Note: the PDK is modified. The flow below ran on IHP SG13G2 with a modified .lib file, in which the cells' delays, pin capacitances and power were randomly rescaled. The results are therefore not those of the original IHP SG13G2. The other PDK files (.lef, .gds, wire RC) are unchanged.

### config.mk
export PLATFORM = ihp-sg13g2
export DESIGN_NAME = column_scroller
export DESIGN_NICKNAME = d
export VERILOG_FILES = /design/src/rtl/dotmatrix_pkg.sv /design/src/rtl/scroll_tick_div.sv /design/src/rtl/column_scroller.sv
export SDC_FILE = /design/constraint.sdc
export NUM_CORES = 1
export LEC_CHECK = 0
export ABC_AREA = 1
export BUFFER_PORTS_ARGS = -buffer_cell sg13g2_buf_2
export CAP_MARGIN = 20
export CORE_ASPECT_RATIO = 1.25
export CORE_MARGIN = 20
export CORE_UTILIZATION = 39
export CTS_BUF_LIST = sg13g2_buf_2 sg13g2_buf_4 sg13g2_buf_8
export DETAILED_ROUTE_END_ITERATION = 16
export LIB_FILES = /design/modified/sg13g2_stdcell_typ_1p20V_25C.lib
export PLACE_DENSITY = 0.56
export SLEW_MARGIN = 10
export SYNTH_ARGS = -nofsm -noshare
export SYNTH_HDL_FRONTEND = slang
export SYNTH_SLANG_ARGS = --single-unit
### constraint.sdc
create_clock -name CLK -period 2.2 [get_ports CLK]
set_input_delay 0.44 -clock CLK [delete_from_list [all_inputs] [get_ports CLK]]
set_output_delay 0.44 -clock CLK [all_outputs]
set_load 0.05 [all_outputs]
### src/rtl/dotmatrix_pkg.sv
// Shared dot-matrix types: column-feed FSM states and matrix geometry.
package dotmatrix_pkg;

  localparam int unsigned MATRIX_COLS = 16;
  localparam int unsigned ROW_W       = 16;
  localparam int unsigned COL_ID_W    = $clog2(MATRIX_COLS);

  typedef enum logic [1:0] {
    IDLE  = 2'd0,
    READ  = 2'd1,
    LOADC = 2'd2,
    WAIT  = 2'd3
  } scroll_state_e;

endpackage

### src/rtl/scroll_tick_div.sv
// Scroll-step prescaler: one-cycle tick every TICK_DIV enabled cycles; count holds while en=0.
module scroll_tick_div #(
  parameter int unsigned TICK_DIV = 50000
) (
  input  logic CLK,
  input  logic RESET,
  input  logic en,
  output logic tick
);

  localparam int unsigned CNT_W = (TICK_DIV > 1) ? $clog2(TICK_DIV) : 1;
  localparam logic [CNT_W-1:0] LAST = CNT_W'(TICK_DIV - 1);

  logic [CNT_W-1:0] cnt;

  always_ff @(posedge CLK) begin
    if (RESET) begin
      cnt  <= '0;
      tick <= 1'b0;
    end else begin
      tick <= 1'b0;
      if (en) begin
        if (cnt == LAST) begin
          cnt  <= '0;
          tick <= 1'b1;
        end else begin
          cnt <= cnt + CNT_W'(1);
        end
      end
    end
  end

endmodule

### src/rtl/column_scroller.sv
// Feeds a 16-column dot matrix from a scrolling message buffer, one column per LOAD strobe.
// Optional COLUMN_SCROLL_REVERSE_EN adds scroll_dir for decrementing scroll.
module column_scroller
  import dotmatrix_pkg::*;
#(
  parameter int unsigned MSG_LEN_LOG2 = 5,
  parameter int unsigned TICK_DIV     = 50000
) (
  input  logic                    CLK,
  input  logic                    RESET,
  input  logic                    wr_en,
  input  logic [MSG_LEN_LOG2-1:0] wr_addr,
  input  logic [ROW_W-1:0]        wr_data,
  input  logic                    scroll_en,
`ifdef COLUMN_SCROLL_REVERSE_EN
  input  logic                    scroll_dir,
`endif
  input  logic                    ready,
  output logic [ROW_W-1:0]        in_column,
  output logic [COL_ID_W-1:0]     col_id,
  output logic                    LOAD,
  output logic                    frame_done
);

  localparam int unsigned          MSG_LEN  = 2 ** MSG_LEN_LOG2;
  localparam logic [COL_ID_W-1:0]  LAST_COL = COL_ID_W'(MATRIX_COLS - 1);

  logic [ROW_W-1:0]        mem [MSG_LEN];
  logic [MSG_LEN_LOG2-1:0] next_off;
  logic [MSG_LEN_LOG2-1:0] snap_off;
  logic [MSG_LEN_LOG2-1:0] rd_addr;
  logic [COL_ID_W-1:0]     col;
  scroll_state_e           state;
  logic                    tick;
  logic                    dec;

`ifdef COLUMN_SCROLL_REVERSE_EN
  assign dec = scroll_dir;
`else
  assign dec = 1'b0;
`endif

  scroll_tick_div #(
    .TICK_DIV (TICK_DIV)
  ) u_tick_div (
    .CLK   (CLK),
    .RESET (RESET),
    .en    (scroll_en),
    .tick  (tick)
  );

  // Message buffer is not reset; reads in the FSM see pre-write data on a same-address write.
  always_ff @(posedge CLK) begin
    if (wr_en && !RESET) begin
      mem[wr_addr] <= wr_data;
    end
  end

  // Scroll offset for the next frame; natural wrap of the address width gives modulo MSG_LEN.
  always_ff @(posedge CLK) begin
    if (RESET) begin
      next_off <= '0;
    end else if (tick) begin
      next_off <= dec ? next_off - MSG_LEN_LOG2'(1) : next_off + MSG_LEN_LOG2'(1);
    end
  end

  assign rd_addr = snap_off + MSG_LEN_LOG2'(col);

  // Column-feed FSM; the frame uses the offset snapshotted in IDLE so mid-frame ticks do not tear.
  always_ff @(posedge CLK) begin
    if (RESET) begin
      state      <= IDLE;
      LOAD       <= 1'b0;
      frame_done <= 1'b0;
      in_column  <= '0;
      col_id     <= '0;
      col        <= '0;
      snap_off   <= '0;
    end else begin
      LOAD       <= 1'b0;
      frame_done <= 1'b0;
      case (state)
        IDLE: begin
          if (ready) begin
            snap_off <= next_off;
            col      <= '0;
            state    <= READ;
          end
        end
        READ: begin
          in_column  <= mem[rd_addr];
          col_id     <= col;
          LOAD       <= 1'b1;
          frame_done <= (col == LAST_COL);
          state      <= LOADC;
        end
        LOADC: begin
          if (col == LAST_COL) begin
            state <= IDLE;
          end else begin
            col   <= col + COL_ID_W'(1);
            state <= ready ? READ : WAIT;
          end
        end
        WAIT: begin
          if (ready) begin
            state <= READ;
          end
        end
        default: state <= IDLE;
      endcase
    end
  end

endmodule

### ihp-sg13g2_excerpts/config.mk
# Excerpt of ihp-sg13g2/config.mk
# The design's config.mk overrides what is set with ?=.
export DONT_USE_CELLS += \
sg13g2_lgcp_1 \
sg13g2_sighold \
sg13g2_slgcp_1 \
sg13g2_dfrbp_2
export CORE_MARGIN ?= 17.5
export PLACE_DENSITY ?= 0.65
export MIN_ROUTING_LAYER    ?= Metal2
export MAX_ROUTING_LAYER    ?= Metal5
### ihp-sg13g2_excerpts/tech.lef
# Excerpt of ihp-sg13g2/lef/sg13g2_tech.lef
LAYER Metal1
  TYPE ROUTING ;
  DIRECTION HORIZONTAL ;
  PITCH 0.42 ;
  WIDTH 0.16 ;
END Metal1
LAYER Metal2
  TYPE ROUTING ;
  DIRECTION VERTICAL ;
  PITCH 0.48 ;
  WIDTH 0.20 ;
END Metal2
LAYER Metal3
  TYPE ROUTING ;
  DIRECTION HORIZONTAL ;
  PITCH 0.42 ;
  WIDTH 0.20 ;
END Metal3
LAYER Metal4
  TYPE ROUTING ;
  DIRECTION VERTICAL ;
  PITCH 0.48 ;
  WIDTH 0.20 ;
END Metal4
LAYER Metal5
  TYPE ROUTING ;
  DIRECTION HORIZONTAL ;
  PITCH 0.42 ;
  WIDTH 0.20 ;
END Metal5
# Excerpt of ihp-sg13g2/lef/sg13g2_stdcell.lef
SITE CoreSite
  CLASS CORE ;
  SIZE 0.48 BY 3.78 ;
END CoreSite
### ihp-sg13g2_excerpts/setRC.tcl
# Excerpt of ihp-sg13g2/setRC.tcl
# kohm/um and pF/um, for estimates until the routed wires are extracted.
set_layer_rc -layer Metal2 -resistance 2.53519E-03 -capacitance 1.69121E-04
set_layer_rc -layer Metal3 -resistance 1.54329E-03 -capacitance 1.82832E-04
set_layer_rc -layer Metal4 -resistance 6.31424E-04 -capacitance 1.66454E-04
set_layer_rc -layer Metal5 -resistance 6.84051E-04 -capacitance 8.57431E-05
set_wire_rc -signal -resistance 2.07259E-03 -capacitance 1.73072E-04
set_wire_rc -clock -resistance 2.48603E-03 -capacitance 1.44812E-04
### ihp-sg13g2_excerpts/modified/cells.lib
/* Modified .lib (not the original IHP SG13G2 values) */
/* An excerpt, not the whole library; the values are the modified ones that the flow read. Cells:
   for some kinds of gate, the type with the most total area after synthesis of run 1. It also
   covers part of the worst setup path after synthesis of run 1. Delay tables are given for some
   arcs of that path, cut to the rows and columns near its slews and loads. Of an arc's conditions,
   only those that set its delay on the path are kept. Further tables are examples, with their first
   few index points only. Other cells, attributes and tables are omitted. */
/* /design/modified/sg13g2_stdcell_typ_1p20V_25C.lib (modified) */
library (sg13g2_stdcell_typ_1p20V_25C) {
  delay_model : table_lookup;
  capacitive_load_unit (1,pf);
  leakage_power_unit : "1pW";
  time_unit : "1ns";
  voltage_unit : "1V";
  nom_voltage : 1.2;
  power_lut_template (POWER_7x7ds1) {
    variable_1 : input_transition_time;
    variable_2 : total_output_net_capacitance;
  }
  lu_table_template (TIMING_DELAY_7x7ds1) {
    variable_1 : input_net_transition;
    variable_2 : total_output_net_capacitance;
  }
  power_lut_template (passive_POWER_7x1ds1) {
    variable_1 : input_transition_time;
  }
  cell (sg13g2_a21oi_1) {
    area : 9.072;
    cell_leakage_power : 129.359;
    pin (Y) {
      direction : "output";
      function : "!((A1*A2)+B1)";
      max_capacitance : 0.3;
      timing () {
        related_pin : "B1";
        timing_sense : negative_unate;
        timing_type : combinational;
        when : "(A1 * !A2)";
        cell_fall (TIMING_DELAY_7x7ds1) {
          index_1 ("0.0186, 0.0966, 0.174");
          index_2 ("0.001, 0.0234");
          values ( \
            "0.0422961, 0.141271", \
            "0.0836921, 0.228994", \
            "0.105721, 0.294536" \
          );
        }
      }
      internal_power () {
        related_pin : "B1";
        rise_power (POWER_7x7ds1) {
          index_1 ("0.0186, 0.0966, 0.174");
          index_2 ("0.001, 0.0234, 0.039");
          values ( \
            "0.00119058, 0.00142813, 0.00140621", \
            "0.00115902, 0.00129601, 0.0013215", \
            "0.00124078, 0.00125537, 0.00128696" \
          );
        }
      }
    }
    pin (A1) {
      direction : "input";
      capacitance : 0.00334545;
      rise_capacitance : 0.00331437;
      fall_capacitance : 0.00337653;
    }
    pin (A2) {
      direction : "input";
      capacitance : 0.00338493;
      rise_capacitance : 0.00343636;
      fall_capacitance : 0.00333351;
    }
    pin (B1) {
      direction : "input";
      capacitance : 0.0031949;
      rise_capacitance : 0.00327317;
      fall_capacitance : 0.00311665;
    }
  }
  cell (sg13g2_and2_1) {
    area : 9.072;
    cell_leakage_power : 101.831;
    pin (X) {
      direction : "output";
      function : "(A*B)";
      max_capacitance : 0.3;
      timing () {
        related_pin : "A";
        timing_sense : positive_unate;
        timing_type : combinational;
        cell_fall (TIMING_DELAY_7x7ds1) {
          index_1 ("0.0186, 0.0966, 0.174");
          index_2 ("0.001, 0.0234, 0.039");
          values ( \
            "0.0591995, 0.117913, 0.154583", \
            "0.0944344, 0.154611, 0.19143", \
            "0.116396, 0.178255, 0.215291" \
          );
        }
      }
    }
    pin (A) {
      direction : "input";
      capacitance : 0.00211032;
      rise_capacitance : 0.00211183;
      fall_capacitance : 0.00210881;
    }
    pin (B) {
      direction : "input";
      capacitance : 0.00210498;
      rise_capacitance : 0.00214928;
      fall_capacitance : 0.00206067;
    }
  }
  cell (sg13g2_buf_4) {
    area : 14.5152;
    pin (X) {
      direction : "output";
      function : "A";
      max_capacitance : 1.2;
      timing () {
        related_pin : "A";
        timing_sense : positive_unate;
        timing_type : combinational;
        cell_fall (TIMING_DELAY_7x7ds1) {
          index_1 ("0.0186, 0.0966, 0.174");
          index_2 ("0.001, 0.0936");
          values ( \
            "0.0880469, 0.178571", \
            "0.140782, 0.232728", \
            "0.17558, 0.270468" \
          );
        }
      }
    }
    pin (A) {
      direction : "input";
      capacitance : 0.00359109;
      rise_capacitance : 0.00374342;
      fall_capacitance : 0.00343876;
    }
  }
  cell (sg13g2_buf_8) {
    area : 23.5872;
    cell_leakage_power : 519.518;
    pin (X) {
      direction : "output";
      function : "A";
      max_capacitance : 2.4;
    }
    pin (A) {
      direction : "input";
      capacitance : 0.00830881;
      rise_capacitance : 0.00844758;
      fall_capacitance : 0.00817004;
    }
  }
  cell (sg13g2_dfrbpq_1) {
    area : 48.9888;
    cell_leakage_power : 622.83;
    pin (Q) {
      direction : "output";
      function : "IQ";
      max_capacitance : 0.3;
      timing () {
        related_pin : "CLK";
        timing_sense : non_unate;
        timing_type : rising_edge;
        cell_rise (TIMING_DELAY_7x7ds1) {
          index_1 ("0.0186, 0.0966");
          index_2 ("0.001, 0.0234");
          values ( \
            "0.167254, 0.237065", \
            "0.207455, 0.277881" \
          );
        }
      }
    }
    pin (CLK) {
      direction : "input";
      capacitance : 0.0025758;
      rise_capacitance : 0.0027615;
      fall_capacitance : 0.00235916;
      internal_power () {
        rise_power (passive_POWER_7x1ds1) {
          index_1 ("0.0186, 0.0966, 0.174");
          values ( \
            "0.00640714, 0.00618309, 0.0061984" \
          );
        }
      }
    }
    pin (D) {
      direction : "input";
      capacitance : 0.00132025;
      rise_capacitance : 0.00131086;
      fall_capacitance : 0.00132964;
    }
    pin (RESET_B) {
      direction : "input";
      capacitance : 0.00473059;
      rise_capacitance : 0.00473983;
      fall_capacitance : 0.00472289;
    }
    ff (IQ,IQN) {
      clear : "RESET_B'";
      clocked_on : "CLK";
      next_state : "D";
    }
  }
  cell (sg13g2_inv_1) {
    area : 5.4432;
    cell_leakage_power : 51.6626;
    pin (Y) {
      direction : "output";
      function : "!(A)";
      max_capacitance : 0.3;
      timing () {
        related_pin : "A";
        timing_sense : negative_unate;
        timing_type : combinational;
        cell_rise (TIMING_DELAY_7x7ds1) {
          index_1 ("0.0186, 0.0966, 0.174");
          index_2 ("0.001, 0.0234");
          values ( \
            "0.0281736, 0.116309", \
            "0.0545718, 0.174509", \
            "0.0677592, 0.220611" \
          );
        }
      }
    }
    pin (A) {
      direction : "input";
      capacitance : 0.00266673;
      rise_capacitance : 0.00271486;
      fall_capacitance : 0.00261861;
    }
  }
  cell (sg13g2_nand2_2) {
    area : 10.8864;
    cell_leakage_power : 118.84;
    pin (Y) {
      direction : "output";
      function : "!(A*B)";
      max_capacitance : 0.6;
      timing () {
        related_pin : "A";
        timing_sense : negative_unate;
        timing_type : combinational;
        cell_rise (TIMING_DELAY_7x7ds1) {
          index_1 ("0.0186, 0.0966, 0.174");
          index_2 ("0.001, 0.0468, 0.078");
          values ( \
            "0.035574, 0.150846, 0.226315", \
            "0.0678111, 0.225072, 0.30316", \
            "0.0833874, 0.283556, 0.370886" \
          );
        }
      }
    }
    pin (A) {
      direction : "input";
      capacitance : 0.00637445;
      rise_capacitance : 0.00648001;
      fall_capacitance : 0.00626889;
    }
    pin (B) {
      direction : "input";
      capacitance : 0.00651297;
      rise_capacitance : 0.00678563;
      fall_capacitance : 0.0062403;
    }
  }
  cell (sg13g2_nor2_1) {
    area : 7.2576;
    cell_leakage_power : 59.7049;
    pin (Y) {
      direction : "output";
      function : "!(A+B)";
      max_capacitance : 0.3;
      internal_power () {
        related_pin : "B";
        rise_power (POWER_7x7ds1) {
          index_1 ("0.0186, 0.0966, 0.174");
          index_2 ("0.001, 0.0234, 0.039");
          values ( \
            "0.00167468, 0.00198792, 0.0019898", \
            "0.00161214, 0.00179802, 0.00182465", \
            "0.00172767, 0.00178143, 0.00179571" \
          );
        }
      }
    }
    pin (A) {
      direction : "input";
      capacitance : 0.00246295;
      rise_capacitance : 0.00243987;
      fall_capacitance : 0.00248604;
    }
    pin (B) {
      direction : "input";
      capacitance : 0.00236444;
      rise_capacitance : 0.00242414;
      fall_capacitance : 0.00230473;
    }
  }
  cell (sg13g2_nor3_1) {
    area : 9.072;
    pin (Y) {
      direction : "output";
      function : "!(A+B+C)";
      max_capacitance : 0.3;
      timing () {
        related_pin : "A";
        timing_sense : negative_unate;
        timing_type : combinational;
        cell_rise (TIMING_DELAY_7x7ds1) {
          index_1 ("0.0186, 0.0966");
          index_2 ("0.001, 0.0234, 0.039");
          values ( \
            "0.0936553, 0.336234, 0.502813", \
            "0.124855, 0.36964, 0.536741" \
          );
        }
      }
    }
    pin (A) {
      direction : "input";
      capacitance : 0.00243889;
      rise_capacitance : 0.00240581;
      fall_capacitance : 0.00247197;
    }
    pin (B) {
      direction : "input";
      capacitance : 0.00244803;
      rise_capacitance : 0.00244025;
      fall_capacitance : 0.00245582;
    }
    pin (C) {
      direction : "input";
      capacitance : 0.002348;
      rise_capacitance : 0.00241071;
      fall_capacitance : 0.00228529;
    }
  }
  cell (sg13g2_o21ai_1) {
    area : 9.072;
    cell_leakage_power : 81.0496;
    pin (Y) {
      direction : "output";
      function : "!((A1+A2)*B1)";
      max_capacitance : 0.3;
      timing () {
        related_pin : "A1";
        timing_sense : negative_unate;
        timing_type : combinational;
        cell_rise (TIMING_DELAY_7x7ds1) {
          index_1 ("0.0186, 0.0966, 0.174");
          index_2 ("0.001, 0.0234, 0.039");
          values ( \
            "0.118309, 0.39582, 0.585842", \
            "0.168766, 0.453177, 0.643699", \
            "0.201575, 0.502264, 0.693484" \
          );
        }
      }
    }
    pin (A1) {
      direction : "input";
      capacitance : 0.00364127;
      rise_capacitance : 0.00374131;
      fall_capacitance : 0.00354123;
    }
    pin (A2) {
      direction : "input";
      capacitance : 0.00360785;
      rise_capacitance : 0.00380974;
      fall_capacitance : 0.00340595;
    }
    pin (B1) {
      direction : "input";
      capacitance : 0.0034664;
      rise_capacitance : 0.00356359;
      fall_capacitance : 0.00336921;
    }
  }
  cell (sg13g2_tiehi) {
    area : 7.2576;
    cell_leakage_power : 60.9694;
    pin (L_HI) {
      direction : "output";
      function : "1";
    }
  }
  cell (sg13g2_xnor2_1) {
    area : 14.5152;
    cell_leakage_power : 239.563;
    pin (Y) {
      direction : "output";
      function : "!(A^B)";
      max_capacitance : 0.3;
      timing () {
        related_pin : "A";
        timing_sense : non_unate;
        timing_type : combinational;
        cell_rise (TIMING_DELAY_7x7ds1) {
          index_1 ("0.0186, 0.0966, 0.174");
          index_2 ("0.001, 0.0234, 0.039");
          values ( \
            "0.0875777, 0.300128, 0.444919", \
            "0.13192, 0.351919, 0.497295", \
            "0.159466, 0.396651, 0.543283" \
          );
        }
      }
    }
    pin (A) {
      direction : "input";
      capacitance : 0.00668993;
      rise_capacitance : 0.00672943;
      fall_capacitance : 0.00665043;
    }
    pin (B) {
      direction : "input";
      capacitance : 0.00605509;
      rise_capacitance : 0.00608044;
      fall_capacitance : 0.00602974;
    }
  }
}
The following results are with the modified .lib, not the original.
# [Cells and area after synthesis of run 1, for the excerpt's cell types]
[synth_cells_by_type] cell="dfrbpq_1" count=567 area_um2=27776.6
[synth_cells_by_type] cell="nor2_1" count=1071 area_um2=7772.9
[synth_cells_by_type] cell="a21oi_1" count=772 area_um2=7003.6
[synth_cells_by_type] cell="buf_8" count=51 area_um2=1202.9
[synth_cells_by_type] cell="nor3_1" count=114 area_um2=1034.2
[synth_cells_by_type] cell="buf_4" count=32 area_um2=464.5
[synth_cells_by_type] cell="inv_1" count=64 area_um2=348.4
[synth_cells_by_type] cell="and2_1" count=36 area_um2=326.6
[synth_cells_by_type] cell="nand2_2" count=7 area_um2=76.2
[synth_cells_by_type] cell="xnor2_1" count=3 area_um2=43.5
[synth_cells_by_type] cell="o21ai_1" count=2 area_um2=18.1
[synth_cells_by_type] cell="tiehi" count=1 area_um2=7.3
[synth_cells_by_type] cell="other types (16)" count=625 area_um2=6002.0
[synth_cells_by_type] cell="total" count=3345 area_um2=52076.9

# [Slew, load and delay along the worst setup path after synthesis of run 1]
# OpenSTA, ideal clock, no wires.
[synth_launch] path_kind="reg2reg" launch_clk_at_ns=0.0000
[synth_arcs] cell="dfrbpq_1" arc="CLK -> Q" edge_in_out="rise -> rise" input_transition_ns=0.0000 load_pF=0.0037 arc_delay_ns=0.1662 out_arrival_ns=0.1662
[synth_arcs] cell="buf_4" arc="A -> X" edge_in_out="rise -> rise" input_transition_ns=0.0296 load_pF=0.0122 arc_delay_ns=0.1211 out_arrival_ns=0.2873
[synth_arcs] cell="and2_1" arc="A -> X" edge_in_out="rise -> rise" input_transition_ns=0.0425 load_pF=0.0037 arc_delay_ns=0.0889 out_arrival_ns=0.3762
[synth_arcs] cell="buf_4" arc="A -> X" edge_in_out="rise -> rise" input_transition_ns=0.0316 load_pF=0.0179 arc_delay_ns=0.1292 out_arrival_ns=0.5054
[synth_arcs] cell="nor2_1" arc="B -> Y" edge_in_out="rise -> fall" input_transition_ns=0.0503 load_pF=0.0034 arc_delay_ns=0.0455 out_arrival_ns=0.5510
[synth_arcs] cell="buf_4" arc="A -> X" edge_in_out="fall -> fall" input_transition_ns=0.0342 load_pF=0.0163 arc_delay_ns=0.1136 out_arrival_ns=0.6646
[synth_arcs] cell="buf_8" arc="A -> X" edge_in_out="fall -> fall" input_transition_ns=0.0396 load_pF=0.0477 arc_delay_ns=0.1262 out_arrival_ns=0.7908
[synth_arcs] cell="buf_8" arc="A -> X" edge_in_out="fall -> fall" input_transition_ns=0.0477 load_pF=0.0546 arc_delay_ns=0.1352 out_arrival_ns=0.9261
[synth_arcs] cell="buf_4" arc="A -> X" edge_in_out="fall -> fall" input_transition_ns=0.0516 load_pF=0.0231 arc_delay_ns=0.1321 out_arrival_ns=1.0582
[synth_arcs] cell="nor2b_1" arc="A -> Y" edge_in_out="fall -> rise" input_transition_ns=0.0472 load_pF=0.0033 arc_delay_ns=0.0703 out_arrival_ns=1.1285
[synth_arcs] cell="a21oi_1" arc="B1 -> Y" edge_in_out="rise -> fall" input_transition_ns=0.0628 load_pF=0.0025 arc_delay_ns=0.0740 out_arrival_ns=1.2025
[synth_arcs] cell="nor2_1" arc="A -> Y" edge_in_out="fall -> rise" input_transition_ns=0.0740 load_pF=0.0024 arc_delay_ns=0.0824 out_arrival_ns=1.2849
[synth_arcs] cell="nor2_1" arc="A -> Y" edge_in_out="rise -> fall" input_transition_ns=0.0548 load_pF=0.0021 arc_delay_ns=0.0492 out_arrival_ns=1.3342
[synth_arcs] cell="and2_1" arc="A -> X" edge_in_out="fall -> fall" input_transition_ns=0.0304 load_pF=0.0025 arc_delay_ns=0.0684 out_arrival_ns=1.4026
[synth_arcs] cell="nor3_1" arc="A -> Y" edge_in_out="fall -> rise" input_transition_ns=0.0211 load_pF=0.0046 arc_delay_ns=0.1342 out_arrival_ns=1.5368
[synth_arcs] cell="nor3_2" arc="C -> Y" edge_in_out="rise -> fall" input_transition_ns=0.1269 load_pF=0.0023 arc_delay_ns=0.0612 out_arrival_ns=1.5980
[synth_arcs] cell="nor3_1" arc="C -> Y" edge_in_out="fall -> rise" input_transition_ns=0.0395 load_pF=0.0047 arc_delay_ns=0.1155 out_arrival_ns=1.7134
[synth_arcs] cell="nor2_2" arc="B -> Y" edge_in_out="rise -> fall" input_transition_ns=0.1246 load_pF=0.0044 arc_delay_ns=0.0616 out_arrival_ns=1.7751
[synth_arcs] cell="nor2_2" arc="B -> Y" edge_in_out="fall -> rise" input_transition_ns=0.0408 load_pF=0.0013 arc_delay_ns=0.0462 out_arrival_ns=1.8213
[synth_path_end] arrival_ns=1.8213 required_ns=2.0674 slack_ns=0.2461

The following results are with the modified .lib, not the original.
==> results by group, run 1 <==
Power
  • Worst-case vdd ir drop: 5330 uV
  • Power per cell area: 309 mW/mm2
  • Leakage power: 4730 nW
  • Pwr Total: 0.0199 W

STA
  • Post-route fraction of the period consumed by the critical path: 108%
  • Final hold vios: 0
  • Final setup violation count: 16
  • Maximum frequency from static timing analysis: 421 MHz
  • Worst clock skew: 16.5 ps
  • Count of final max-slew check failures: 0
  • Minimum clock period: 2380 ps
  • Max-Slew Margin vs Limit: 69.5%
  • Final worst setup slack: -177 ps
  • Max-fanout violation count: 1
  • Worst slew pin tran: 765 ps
  • Setup repair after global routing missed its margin: yes
  • Setup TNS: -1700 ps

Setup path
  • Reg2reg setup slack: -180 ps
  • Kind of launch point of the worst setup path: flop
  • R2r worst-path depth: 14
  • Worst R2R Start: col[1]$_SDFFE_PP0P_
  • Endpoint of the worst register-to-register path: in_column[0]$_SDFFE_PP0P_
  • Critical-path maximum fanout: 8
  • Category of the worst setup path capture point: flop
  • Critical Path RT: 2630 ps
  • Crit Path Category: flop to flop
  • Arrival time of the worst setup path: 2810 ps

Hold path
  • Endpoint of the worst hold-timing path: mem[19][7]$_DFFE_PP_
  • Class of the most critical hold timing path: input port to flop
  • Origin of the worst min-delay path: wr_data[7]
  • WHS Path Cells: 3

CTS
  • H-tree level count: 4
  • Worst-skew pair later-pin latency: 580 ps
  • Number of buffers on the longest clock path: 3
  • Clock tree from TritonCTS: built
  • Root Driver: buf_8
  • Number of buffers inserted during clock tree synthesis: 88
  • CTS sink count: 567
  • Worst-path clk slew: 50 ps

Yosys
  • Share of the yosys chip area belonging to registers: 53.3%
  • Ranking of synthesized cells by area: dfrbpq_1 (53%), nor2_1 (15%), a21oi_1 (13%), nor2b_1 (4.8%), buf_8 (2.3%)
  • Post-synthesis average cell area: 15.6 um2
  • Most area-hungry cell type in the Yosys netlist: dfrbpq_1
  • Share of Yosys cell area claimed by the top area cell type: 53.3%
  • Top cells by instance count after synthesis: nor2_1 (1071), a21oi_1 (772), dfrbpq_1 (567), nor2b_1 (278), buf_2 (130)
  • Post-synthesis instance area: 0.0521 mm2
  • Most repeated cell in the gate-level netlist after synthesis: nor2_1
  • Post-Syn Instances: 3345
  • Ys Warns: 1
  • Number of distinct standard cells referenced by the synthesized netlist: 28
  • Synthesis-stage register bit count: 567
  • Most instantiated flip-flop cell in the synthesis netlist: dfrbpq_1

Layout
  • Final-stage net count: 4344
  • Final core utilization: 48.9%
  • Number of antenna repair diodes: 0
  • Area grow syn2layout: 23.9%
  • Fraction of layout instances using a drive strength above 1: 17.7%

Detailed routing
  • DRC errors left: 0
  • Number of nets with antenna violations after routing: 0
  • First-pass detailed-route iteration total: 5
  • Final WL: 113 mm
  • Average wire per standard cell: 26.2 um
  • Metal3 wire length: 50.5 mm
  • Mean number of vias per cell: 5.43
  • Routed Metal4 length: 1.66 mm
  • Vias: 23500
  • 1st-iter DRT viols: 967
  • Total routed wire length on the Metal2 layer: 61.1 mm

Floorplan
  • Initial core utilization: 39.4%
  • Die extent in x: 367 um
  • Die outline area: 0.165 mm2
  • Standard-cell rows: 107
  • Height of the die: 449 um
  • Ports placed on the boundary: 48
  • Core footprint: 0.132 mm2
  • Tapcells: 0

Global routing
  • Initial antenna violation count: 0
  • Global-route wire length before repair: 169 mm
  • Global Route Usage Sum: 8.92%
  • Vias in the first global route: 23800
  • Remaining global-route overflow: 0
  • Pin count of the biggest net entering global routing: 17

Run status
  • Violations in the final reports: fanout limit, setup timing
  • Run status: finished with violations

Place
  • GP Congestion: 0.467
  • Dpl hpwl: 87.4 mm
  • I/O Buffers: 47

Flow run
  • Max-cap check violation count: 0
-- logic make-up after synthesis --
logic type | count (synthesis) | share of synthesized area, %
and+or+nand+nor | 1622 | 25.5
AOI/OAI and AO/OA | 774 | 13.5
DFF | 567 | 53.3
buffers and inverters | 376 | 7.55
xor gates and xnor gates | 5 | 0.139
other | 1 | 0.0139
-- state kept, by name, indices dropped and copies added (netlist names) --
name             count
in_column           16
u_tick_div.cnt      16
next_off             5
col                  4
frame_done           1
snap_off             5
state                2
LOAD                 1
col_id               4
mem                512
u_tick_div.tick      1
-- how the worst max path moves through the flow --
stage / startpoint / end / cells after the start
final: col[1]$_SDFFE_PP0P_ / in_column[0]$_SDFFE_PP0P_ / 14
after global routing: col[1]$_SDFFE_PP0P_ / in_column[13]$_SDFFE_PP0P_ / 15
after CTS: snap_off[1]$_SDFFE_PP0P_ / in_column[9]$_SDFFE_PP0P_ / 14
after detailed placement: snap_off[0]$_SDFFE_PP0P_ / in_column[11]$_SDFFE_PP0P_ / 17
after global placement: col[1]$_SDFFE_PP0P_ / in_column[14]$_SDFFE_PP0P_ / 14
after floorplan: col[0]$_SDFFE_PP0P_ / in_column[15]$_SDFFE_PP0P_ / 18
-- power by group --
part           internal [W]  switching, W
logic               0.00188       0.00265
registers           0.00945      0.000570
clock network       0.00274       0.00262
total                0.0141       0.00584
-- cell usage in the layout (no fill, tap or decap), types with 65 or more instances in the layout --
cell type,synthesis,final
nor2_1,1071,1001
buf_2,130,177
buf_1,94,212
tiehi,1,567
a21oi_1,772,744
nor2_2,51,121
nor3_1,114,75
nor3_2,41,80
inv_1,64,65
nor2b_1,278,275
buf_8,51,264
dfrbpq_1,567,564
-- final cells by class --
cell class / instances / area [um2]
fillers: 7803 / 67500
flip-flops and latches: 567 / 27800
multi-input cells: 2401 / 21100
repair buffers: 624 / 8850
tie cells: 567 / 4120
clock buffers: 97 / 2290
inverters: 69 / 410
clock inverters: 1 / 5.44
-- per-layer routing --
layer | up-vias | share of wire [%] | global-route usage, %
Metal3 | 222 | 45 | 14.7
Metal1 | 12700 | - | -
Metal4 | 3 | 1.5 | 0
Metal5 | - | 0.042 | 0
Metal2 | 10600 | 54 | 21.5
-- worst max-delay path, stage by stage, from the launching register on --
cell and delay [ps]:
dfrbpq_2 210, xnor2_1 210, nor2b_1 160, nor2b_2 80, xnor2_1 260, buf_2 230
buf_2 140, buf_8 130, buf_8 120, nor3_2 160, nor3_2 120, nor3_2 190
nor3_2 100, nor2_2 80, nor2_2 40
-- repair_timing --
| item | in CTS | in global routing |
|---|---|---|
| endpoints found under the setup margin | 16 | 16 |
| gates resized for setup | 121 | 126 |
| setup buffers | 12 | 11 |
| cloned | 0 | 0 |
| hold buffers | 0 | 2 |
| endpoints found under the hold margin | 0 | 2 |
| pin swaps | 43 | 66 |
-- through the flow --
stage                     setup slack (ps)  cells  hold slack, ps  cell area, um2
after CTS                             -191   4315            36.9           63600
final                                 -177   4326             278           64500
after global routing                  -321   4326             213           64500
after global placement                -424   4204             330           60400
after detailed placement              -574   4207             335           60400
after floorplan                        246   3911             315           56200
Power figures use the tool's default switching activity.
==> run 2: changes to the inputs <==
--- a/config.mk
+++ b/config.mk
@@ -11,7 +11,7 @@
 export CORE_ASPECT_RATIO = 1.25
 export CORE_MARGIN = 20
 export CORE_UTILIZATION = 39
-export CTS_BUF_LIST = sg13g2_buf_2 sg13g2_buf_4 sg13g2_buf_8
+export CTS_BUF_LIST = sg13g2_buf_4
 export DETAILED_ROUTE_END_ITERATION = 16
 export LIB_FILES = /design/modified/sg13g2_stdcell_typ_1p20V_25C.lib
 export PLACE_DENSITY = 0.56
The following results are with the modified .lib, not the original.
==> results by group, run 2 (synthesis results as in run 1) <==
Run status
  • Run status: finished with violations (unchanged)
  • Violations in the final reports: fanout limit, setup timing (unchanged)

Global routing
  • Initial antenna violation count: 1 (was 0)
  • Remaining global-route overflow: 0 (unchanged)
  • Vias in the first global route: 24000 (was 23800)
  • Pin count of the biggest net entering global routing: 17 (unchanged)
  • Global Route Usage Sum: 8.96% (was 8.92%)
  • Global-route wire length before repair: 170 mm (was 169 mm)

Floorplan
  • Core footprint: 0.132 mm2 (unchanged)
  • Die extent in x: 367 um (unchanged)
  • Die outline area: 0.165 mm2 (unchanged)
  • Standard-cell rows: 107 (unchanged)
  • Tapcells: 0 (unchanged)
  • Ports placed on the boundary: 48 (unchanged)
  • Initial core utilization: 39.4% (unchanged)
  • Height of the die: 449 um (unchanged)

Hold path
  • Class of the most critical hold timing path: input port to flop (unchanged)

Place
  • Post-place setup slack: -574 ps (unchanged)
  • I/O Buffers: 47 (unchanged)
  • GP Congestion: 0.467 (unchanged)
  • Dpl hpwl: 87.4 mm (unchanged)

Layout
  • Largest registers in the final layout: mem x512, in_column x16, u_tick_div.cnt x16 (unchanged)
  • Fraction of layout instances using a drive strength above 1: 18.5% (was 17.7%)
  • Final-stage net count: 4375 (was 4344)
  • Area grow syn2layout: 23.7% (was 23.9%)
  • Multi-input logic area: 0.0211 mm2 (about the same)
  • Number of antenna repair diodes: 0 (unchanged)
  • Most common cell after layout, fill and taps aside: nor2_1 (unchanged)
  • Largest register FFs: 512 (unchanged)
  • Commonest non-fill, non-tap cells in the layout: nor2_1 (993), a21oi_1 (751), tiehi (567) (was nor2_1 (1001), a21oi_1 (744), tiehi (567))
  • Final core utilization: 48.8% (was 48.9%)
  • Number of fillers in the final layout: 7849 (was 7803)
  • FF/Latch Area: 0.0278 mm2 (about the same)
  • Most flops, register: mem (unchanged)

CTS
  • CTS sink count: 567 (unchanged)
  • Root Driver: buf_4 (was buf_8)
  • Worst-path clk slew: 70 ps (was 50 ps)
  • H-tree level count: 4 (unchanged)
  • Worst-skew pair later-pin latency: 830 ps (was 580 ps)
  • Number of buffers inserted during clock tree synthesis: 119 (was 88)
  • Clock tree from TritonCTS: built (unchanged)
  • Number of buffers on the longest clock path: 3 (unchanged)

STA
  • Count of final max-slew check failures: 0 (unchanged)
  • Final worst setup slack: -100 ps (was -177 ps)
  • Worst slew pin tran: 759 ps (was 765 ps)
  • Maximum frequency from static timing analysis: 435 MHz (was 421 MHz)
  • Setup TNS: -903 ps (was -1700 ps)
  • Max-Slew Margin vs Limit: 69.7% (was 69.5%)
  • Setup repair after global routing missed its margin: yes (unchanged)
  • Minimum clock period: 2300 ps (was 2380 ps)
  • Final setup violation count: 16 (unchanged)
  • Post-route fraction of the period consumed by the critical path: 105% (was 108%)
  • Max-fanout violation count: 1 (unchanged)
  • Worst clock skew: 41.5 ps (was 16.5 ps)
  • Final hold vios: 0 (unchanged)

Flow run
  • Max-cap check violation count: 0 (unchanged)

Setup path
  • Crit Path Category: flop to flop (unchanged)
  • Critical-path top delay cell: xnor2_1 (unchanged)
  • Worst path bufs/invs: 4 (unchanged)
  • Critical path's largest stage delay: 290 ps (was 260 ps)
  • Arrival time of the worst setup path: 2990 ps (was 2810 ps)
  • Category of the worst setup path capture point: flop (unchanged)
  • Critical-path maximum fanout: 8 (unchanged)
  • Cell chain of the critical path: xnor2_1 -> nor2b_1 -> nor2b_2 -> xnor2_1 -> buf_2 -> buf_16 -> buf_16 -> buf_16 -> nor3_2 -> nor3_2 -> nor3_2 -> nor3_2 -> nor2_2 -> nor2_2 (was xnor2_1 -> nor2b_1 -> nor2b_2 -> xnor2_1 -> buf_2 -> buf_2 -> buf_8 -> buf_8 -> nor3_2 -> nor3_2 -> nor3_2 -> nor3_2 -> nor2_2 -> nor2_2)
  • Kind of launch point of the worst setup path: flop (unchanged)
  • Library cell appearing most often on the critical path: nor3_2 (unchanged)
  • Critical Path RT: 2890 ps (was 2630 ps)
  • Family with the most delay on the worst path: simple AND/OR/NAND/NOR gates (unchanged)

Detailed routing
  • DRC errors left: 0 (unchanged)
  • Mean number of vias per cell: 5.41 (was 5.43)
  • Average wire per standard cell: 25.8 um (was 26.2 um)
  • First-pass detailed-route iteration total: 4 (was 5)
  • Vias: 23900 (was 23500)
  • 1st-iter DRT viols: 941 (was 967)
  • Final WL: 114 mm (was 113 mm)
  • Number of nets with antenna violations after routing: 0 (unchanged)

Power
  • Leakage power: 4710 nW (was 4730 nW)
  • Worst-case vdd ir drop: 6180 uV (was 5330 uV)
  • Power per cell area: 295 mW/mm2 (was 309 mW/mm2)
==> run 2: power by group <==
part	total, W	internal [W]	switching, W
combinational	0.00453	0.00187	0.00266
clock	0.00448	0.00188	0.00260
sequential	0.00998	0.00941	0.000565
==> run 2: final timing paths <==
check                                  start                               to  slack, ps  cells after the start
min reg2reg  u_tick_div.cnt[13]$_SDFFE_PP0P_  u_tick_div.cnt[13]$_SDFFE_PP0P_        350                      2
max reg2reg              col[1]$_SDFFE_PP0P_        in_column[2]$_SDFFE_PP0P_       -100                     14
max                      col[1]$_SDFFE_PP0P_        in_column[2]$_SDFFE_PP0P_       -100                     14
min                              wr_data[13]             mem[8][13]$_DFFE_PP_        130                      3
==> run 2: stage by stage <==
stage | instances | power, W | area, um2 | hold WS, ps
2_1_floorplan | 3911 | 0.0126 | 56200 | 315
4_1_cts | 4410 | 0.0189 | 63900 | 10.5
5_1_grt | 4417 | 0.0202 | 64400 | 1.08
3_3_place_gp | 4204 | 0.0142 | 60400 | 330
6_report | 4417 | 0.0190 | 64400 | 128
3_5_place_dp | 4207 | 0.0143 | 60400 | 335
==> run 2: tightest hold or removal path: stages <==
cell and delay (ps):
buf_2 70, inv_1 180, a21oi_1 180
==> run 2: per-layer routing <==
metal / track usage [%] / vias to the layer above / wire, um
Metal2: 21.6 / 10800 / 61700
Metal4: 0 / 4 / 1810
Metal1: - / 12800 / -
Metal5: 0 / - / 29
Metal3: 14.8 / 283 / 50500
==> run 2: what timing repair did <==
| action | CTS | global route |
|---|---|---|
| endpoints found under the hold margin | 8 | 5 |
| setup endpoints to repair | 16 | 16 |
| resized for setup | 166 | 80 |
| pin swaps | 59 | 49 |
| hold buffers | 5 | 2 |
| setup buffers | 14 | 6 |
==> run 2: cell type report <==
type | instances | share of cell area (%)
Clock inverter | 60 | 0.577
Timing Repair Buffer | 624 | 13.7
Clock buffer | 129 | 2.91
Sequential cell | 567 | 43.1
Tie cell | 567 | 6.39
Inverter | 69 | 0.636
Multi-Input combinational cell | 2401 | 32.7
